[src/rtl/pc_unit.sv]
// Program counter for the 6502 core: PCL/PCH with increment, byte loads and
// relative branches whose page crossings take one extra PCH fix-up cycle.
module pc_unit #(
    parameter logic [15:0] RESET_PC = 16'h0000
) (
    input  logic       phi1,
    input  logic       reset,
    input  logic       inc_EN,
    input  logic       loadL_EN,
    input  logic       loadH_EN,
    input  logic [7:0] addressLowBus_IN,
    input  logic [7:0] addressHighBus_IN,
    input  logic       branch_EN,
    input  logic [7:0] offset_IN,
    output logic [7:0] pcl_OUT,
    output logic [7:0] pch_OUT,
    output logic       pageCross_OUT,
    output logic       dbg_state_OUT
);

    // Command protocol: a command is accepted on any posedge phi1 where
    // pageCross_OUT is low; while it is high the unit is busy and drops commands.

    typedef enum logic {
        ST_IDLE  = 1'b0,
        ST_FIXUP = 1'b1
    } state_t;

    typedef enum logic [1:0] {
        ADJ_NONE = 2'b00,
        ADJ_INC  = 2'b01,
        ADJ_DEC  = 2'b10
    } adj_t;

    state_t     state_q, state_d;
    adj_t       adj_h_q, adj_h_d;
    logic [7:0] pcl_q, pcl_d;
    logic [7:0] pch_q, pch_d;
    logic       page_cross_q, page_cross_d;

    logic [8:0] sum9;
    logic [8:0] inc9;
    logic       any_load;

    always_comb begin
        sum9     = {1'b0, pcl_q} + {1'b0, offset_IN};
        inc9     = {1'b0, pcl_q} + 9'd1;
        any_load = loadL_EN | loadH_EN;
    end

    always_comb begin
        state_d      = state_q;
        adj_h_d      = adj_h_q;
        pcl_d        = pcl_q;
        pch_d        = pch_q;
        page_cross_d = page_cross_q;

        unique case (state_q)
            ST_IDLE: begin
                if (any_load) begin
                    if (loadL_EN) pcl_d = addressLowBus_IN;
                    if (loadH_EN) pch_d = addressHighBus_IN;
                end else if (branch_EN) begin
                    pcl_d = sum9[7:0];
                    // Carry out of a positive offset or no carry from a negative one
                    // means the target lies in a neighbouring page.
                    if (!offset_IN[7] && sum9[8]) begin
                        adj_h_d      = ADJ_INC;
                        state_d      = ST_FIXUP;
                        page_cross_d = 1'b1;
                    end else if (offset_IN[7] && !sum9[8]) begin
                        adj_h_d      = ADJ_DEC;
                        state_d      = ST_FIXUP;
                        page_cross_d = 1'b1;
                    end
                end else if (inc_EN) begin
                    pcl_d = inc9[7:0];
                    pch_d = pch_q + {7'd0, inc9[8]};
                end
            end
            ST_FIXUP: begin
                unique case (adj_h_q)
                    ADJ_INC: pch_d = pch_q + 8'd1;
                    ADJ_DEC: pch_d = pch_q - 8'd1;
                    default: pch_d = pch_q;
                endcase
                adj_h_d      = ADJ_NONE;
                state_d      = ST_IDLE;
                page_cross_d = 1'b0;
            end
            default: begin
                state_d      = ST_IDLE;
                adj_h_d      = ADJ_NONE;
                page_cross_d = 1'b0;
            end
        endcase
    end

    always_ff @(posedge phi1) begin
        if (reset) begin
            state_q      <= ST_IDLE;
            adj_h_q      <= ADJ_NONE;
            pcl_q        <= RESET_PC[7:0];
            pch_q        <= RESET_PC[15:8];
            page_cross_q <= 1'b0;
        end else begin
            state_q      <= state_d;
            adj_h_q      <= adj_h_d;
            pcl_q        <= pcl_d;
            pch_q        <= pch_d;
            page_cross_q <= page_cross_d;
        end
    end

    assign pcl_OUT       = pcl_q;
    assign pch_OUT       = pch_q;
    assign pageCross_OUT = page_cross_q;
    assign dbg_state_OUT = state_q;

endmodule
[config.mk]
export PLATFORM = ihp-sg13g2
export DESIGN_NAME = pc_unit
export DESIGN_NICKNAME = d
export VERILOG_FILES = /design/src/rtl/pc_unit.sv
export SDC_FILE = /design/constraint.sdc
export NUM_CORES = 1
export LEC_CHECK = 0
export ABC_AREA = 1
export BUFFER_PORTS_ARGS = -buffer_cell sg13g2_buf_2
export CAP_MARGIN = 0
export CORE_MARGIN = 24
export CORE_UTILIZATION = 40
export DETAILED_ROUTE_END_ITERATION = 12
export SYNTH_ARGS = -nofsm -noshare
export SYNTH_HDL_FRONTEND = slang
export SYNTH_SLANG_ARGS = --single-unit
[constraint.sdc]
create_clock -name phi1 -period 1.5 [get_ports phi1]
set_input_delay 0.3 -clock phi1 [delete_from_list [all_inputs] [get_ports phi1]]
set_output_delay 0.3 -clock phi1 [all_outputs]
set_load 0.02 [all_outputs]
# Word level (Yosys, flattened, before mapping)
# Cells that the tools add are included.
dict set report classes {
  eq_ne 10
  bitwise_logic 2
  add_sub_neg 5
  n_reduce_logical 8
  muxes 25
}
# op count
set op_table {}
lappend op_table {{2-to-1 mux 8 bit} 8}
lappend op_table {{one-hot mux 8 bit (2 select lines)} 2}
lappend op_table {{!= test 3 bit, second input constant} 4}
lappend op_table {{adder 8 x 1 -> 9 bit, second input constant} 1}
lappend op_table {{adder 8 x 8 -> 9 bit} 1}
lappend op_table {{adder 8 x 1 -> 8 bit} 1}
lappend op_table {{adder 8 x 1 -> 8 bit, second input constant} 1}
lappend op_table {{2-to-1 mux 1 bit} 8}
lappend op_table {{2-to-1 mux 2 bit} 4}
lappend op_table {{subtractor 8 x 1 -> 8 bit, second input constant} 1}
lappend op_table {{!= test 2 bit, second input constant} 3}
lappend op_table {{AND reduction 3 bit} 2}
lappend op_table {{one-hot mux 1 bit (2 select lines)} 2}
lappend op_table {{one-hot mux 2 bit (2 select lines)} 1}
lappend op_table {{AND reduction 4 bit} 1}
lappend op_table {{!= test 3 x 1 -> 1 bit, second input constant} 1}
lappend op_table {{nonzero test 3 bit} 1}
lappend op_table {{== test 2 x 1 -> 1 bit, second input constant} 1}
lappend op_table {{== test 2 bit, second input constant} 1}
lappend op_table {{logical AND 1 bit} 2}
lappend op_table {{logical NOT 1 bit} 2}
lappend op_table {{inverter 1 bit} 1}
lappend op_table {{bitwise OR 1 bit} 1}
dict set report totals {
  wordCells 55
  reg_bits 20
  out_inout_bits 18
}

# Logic depth before layout (Yosys ltp)
dict set report logic_depth {
  depth_word 8
  depth_mapped 17
  ltp_nobuf 17
}

# Least setup slack after synthesis
# Ideal clock, no wire load.
dict set report synth_timing {
  path_kind {reg2reg}
  from {register pcl_q[0] (netlist: pcl_OUT[0])}
  to {register pch_q[6] (netlist: pch_OUT[6])}
  t_required_ps 1377
  path_buffers 0
  arrival_time_ps 1548
  path_slack_ps -171
  stages_incl_launch_ff 14
  period_less_slack_ps 1671
  cell_sequence {dfrbpq_1 -> nand3_1 -> nor2b_2 -> nand2_2 -> nor2b_2 -> nand2_2 -> nor3_2 -> nand3_1 -> nor2_2 -> nand2_2 -> nor2_2 -> xnor2_1 -> a21o_2 -> a21oi_2}
}
dict set report synth_between {
  elab_chain_len 6
}
# item line_no
set synth_rtl {}
lappend synth_rtl {{from (decl)} 37} ;# logic [7:0] pcl_q, pcl_d;
lappend synth_rtl {{from (signal assigned)} 103} ;# pcl_q <= RESET_PC[7:0];
lappend synth_rtl {{from (signal assigned)} 109} ;# pcl_q <= pcl_d;
lappend synth_rtl {{adder 8 x 1 -> 9 bit} 47} ;# inc9 = {1'b0, pcl_q} + 9'd1;
lappend synth_rtl {{adder 8 x 1 -> 8 bit} 78} ;# pch_d = pch_q + {7'd0, inc9[8]};
lappend synth_rtl {{2-to-1 mux 8 bit} 76} ;# end else if (inc_EN) begin
lappend synth_rtl {{2-to-1 mux 8 bit} 63} ;# end else if (branch_EN) begin
lappend synth_rtl {{2-to-1 mux 8 bit} 60} ;# if (any_load) begin
lappend synth_rtl {{one-hot mux 8 bit (2 select lines)} 58} ;# unique case (state_q)
lappend synth_rtl {{to (signal assigned)} 104} ;# pch_q <= RESET_PC[15:8];
lappend synth_rtl {{to (signal assigned)} 110} ;# pch_q <= pch_d;
lappend synth_rtl {{to (decl)} 38} ;# logic [7:0] pch_q, pch_d;
# No other way between the ends. The select of a mux whose other input is x is not followed.
# A chain may end at the register's enable or synchronous reset.

# Worst setup path after layout
dict set report layout_timing {
  from {register pcl_q[1] (netlist: pcl_OUT[1])}
  to {register pch_q[7] (netlist: pch_OUT[7])}
}
# Same word-level chain as after synthesis.

==> reports/qor.csv <==
stage;metric;value;unit
cts;cts_htree_levels;2;
place;portBuffers;47;
die;io_pins;48;
cts;cts_buffers;5;
logic_synthesis;yosys_warnings;1;
layout;fin_cells;400;
critical_path;cp.arrival;1550;ps
timing;fin_crit_sh;97.4;%
logic_synthesis;synth_top_area_share;30.2;%
cts;clock_path_buffers;2;
logic_synthesis;avgSynthCellArea;11.7;sq um
timing;setup_viol;0;
routing;dr_wl_metal4;137;um
timing;finalMaxSlewViolations;0;
cts;cts_tree;built;
hold_path;hold_end;pch_OUT[3];
routing;viasPerCell;5.08;
layout;final_cell_area;4330;sq um
cts;clock-sinks;20;
logic_synthesis;seq_area_frac_synth;30.2;%
critical_path;cp-end-kind;flop;
critical_path;cp.buffers_inverters;0;
timing;whs;249;ps
timing;fin_skew;4.97;ps
layout;final_util;55.5;%
logic_synthesis;synth.area.top_cells;dfrbpq_1, a21oi_1, nand2_1;
critical_path;critPathRequiredTime;1580;ps
cts;clockRootBuffer;buf_4;
grt;grt_max_degree;9;
logic_synthesis;synth.most_common_cell;nand2_1;
layout;multi_input_area;2110;sq um
critical_path;crit_chain;nand3_1 -> nor2b_2 -> nand2_2 -> nor2b_2 -> nand2_2 -> nor3_2 -> nand3_1 -> nor2_2 -> nand2_2 -> nor2_2 -> nand2_1 -> nand2_1 -> nand3_1 -> nand2b_2 -> a21oi_2;
timing;rsz0062_at_grt;yes;
pwr;p_leak;230;nW
critical_path;worstPathMaxFanout;4;
critical_path;path_delay_family;simple AND/OR/NAND/NOR gates;
logic_synthesis;synth_common_cells;nand2_1, a21oi_1, inv_1;
timing;layout_setup_ws;39.6;ps
layout;seqCellArea;985;sq um
timing;fmax;685;MHz
timing;tightest_slew;234;ps
logic_synthesis;synthFlopType;dfrbpq_1;
die;design.core.area;7800;sq um
logic_synthesis;synth_area;3250;sq um
die;nWellTaps;0;
cts;clk_latency;200;ps
logic_synthesis;synth_cell_type_count;28;
grt;antenna_found_initial;0;
place;place_area;4150;sq um
cts;ctsHoldBuffers;0;
pwr;powerDensity;330;nW/um^2
critical_path;start_kind;flop;
logic_synthesis;synthesis.instances;278;
grt;grt_usage;5.75;%
critical_path;reg2reg_slack;40;ps
critical_path;slowest_delay;200;ps
layout;fin_nets;429;
cts;clk_pin_slew;50;ps
layout;drive_gt1_share;21.8;%
timing;maxSlewHeadroom;90.7;%
critical_path;r2r_cells;15;
timing;min_period;1460;ps
die;num_rows;23;
routing;vias;2032;
routing;routed_wirelength;8030;um
hold_path;hp-start;reset;
grt;grt_pass1_vias;2086;
routing;drc;0;
grt;grt_remaining_overflow;0;
routing;wl_per_cell;20.1;um
hold_path;min_path_cells;2;
run;drv_cap;0;
timing;finalHoldViolCount;0;
routing;first_iter_violations;127;
routing;ant_nets;0;
layout;syn_to_final_growth;33.3;%
critical_path;cp_slowest_cell;dfrbpq_2;
routing;metal3_length;3300;um
critical_path;crit_type;flop to flop;
status;outcome;complete, no violations;
grt;grt_pass1_wl;12600;um
logic_synthesis;ys_seq_elements;20;
routing;wl_metal2;4590;um
critical_path;reg2reg_to;pch_OUT[7];
die;dieArea;19100;sq um
place;dp_cells;388;
routing;top_layer;Metal4;
pwr;peakVddDrop;0.00412;V
place;dp_hpwl;6530;um
hold_path;hold_class;input pin to flop;
die;start_util;41.6;%
routing;drt_pass1_iterations;4;
layout;nFillCells;498;
place;pre_cts_ws;-73.8;ps
layout;num_antenna_cells;0;
die;die_w;138;um
timing;drv_fanout;0;
critical_path;reg2reg_from;pcl_OUT[1];
place;gp_congestion;0.493;
die;die_y;138;um
logic_synthesis;yosys.area.top_type;dfrbpq_1;
-- power by group --
group / internal, mW / switching, mW
registers: 0.768 / 0.0227
clock network: 0.145 / 0.142
logic: 0.150 / 0.202
total: 1.06 / 0.367
-- cells in the final DEF, fill, tap and decap left out, types with 17 or more instances in the layout --
cell type  instances
a21oi_1           39
buf_2             50
dfrbpq_1          17
o21ai_1           27
buf_1             53
nor2_1            27
nand2_1           36
inv_1             29
nand3_1           19
tiehi             20
-- layout make-up --
class	count	area share [%]
multi-input combinational	221	48.7
tie	20	3.35
sequential	20	22.7
inverter	30	3.81
clock buffer	8	2.18
timing repair buffer	101	19.2
-- layer usage --
layer / track usage, % / vias up
Metal4: 0 / 0
Metal2: 15.1 / 841
Metal5: 0 / -
Metal3: 8.71 / 29
Metal1: - / 1162
-- worst reg2reg max path, stage delays in order, from the launching register on --
cell,delay (ps)
dfrbpq_2,200
nand3_1,100
nor2b_2,80
nand2_2,60
nor2b_2,70
nand2_2,70
nor3_2,80
nand3_1,140
nor2_2,100
nand2_2,60
nor2_2,90
nand2_1,60
nand2_1,40
nand3_1,100
nand2b_2,50
a21oi_2,50
-- cells by family (layout without fill, tap and decap cells) --
| logic type | Yosys count | after routing | share of synthesized area, % |
|---|---|---|---|
| buffers and inverters | 36 | 139 | 6.42 |
| xor gates and xnor gates | 16 | 16 | 7.15 |
| other | 1 | 20 | 0.223 |
| and+or+nand+nor | 126 | 126 | 32.2 |
| DFF | 20 | 20 | 30.2 |
| muxes | 1 | 1 | 0.558 |
| AOI/OAI and AO/OA | 78 | 78 | 23.3 |
-- registers in the layout (all words and copies together) (netlist names) --
signal	flops
adj_h_q	2
dbg_state_OUT	1
pageCross_OUT	1
pch_OUT	8
pcl_OUT	8
-- through the flow --
stage / power [mW] / TNS [ps]
6_report: 1.43 / 0
5_1_grt: 1.50 / -493
4_1_cts: 1.43 / 0
3_5_place_dp: 1.14 / -336
3_3_place_gp: 1.14 / -99.2
2_1_floorplan: 1.01 / -217
-- repair_timing --
item / 4_1_cts / 5_1_grt
endpoints found under the setup margin: 0 / 12
setup buffers: 0 / 4
resized for setup: 0 / 18
-- how the worst max path moves through the flow --
stage | startpoint | cells past startpoint | to
floorplan | pcl_OUT[0] | 13 | pch_OUT[6]
global placement | offset_IN[1] | 17 | pcl_OUT[6]
detailed placement | offset_IN[1] | 16 | pageCross_OUT
CTS | pcl_OUT[1] | 17 | pcl_OUT[6]
global route | pcl_OUT[1] | 15 | pch_OUT[7]
finish | pcl_OUT[1] | 15 | pch_OUT[7]
No activity file was read; power rests on OpenSTA's default activity.
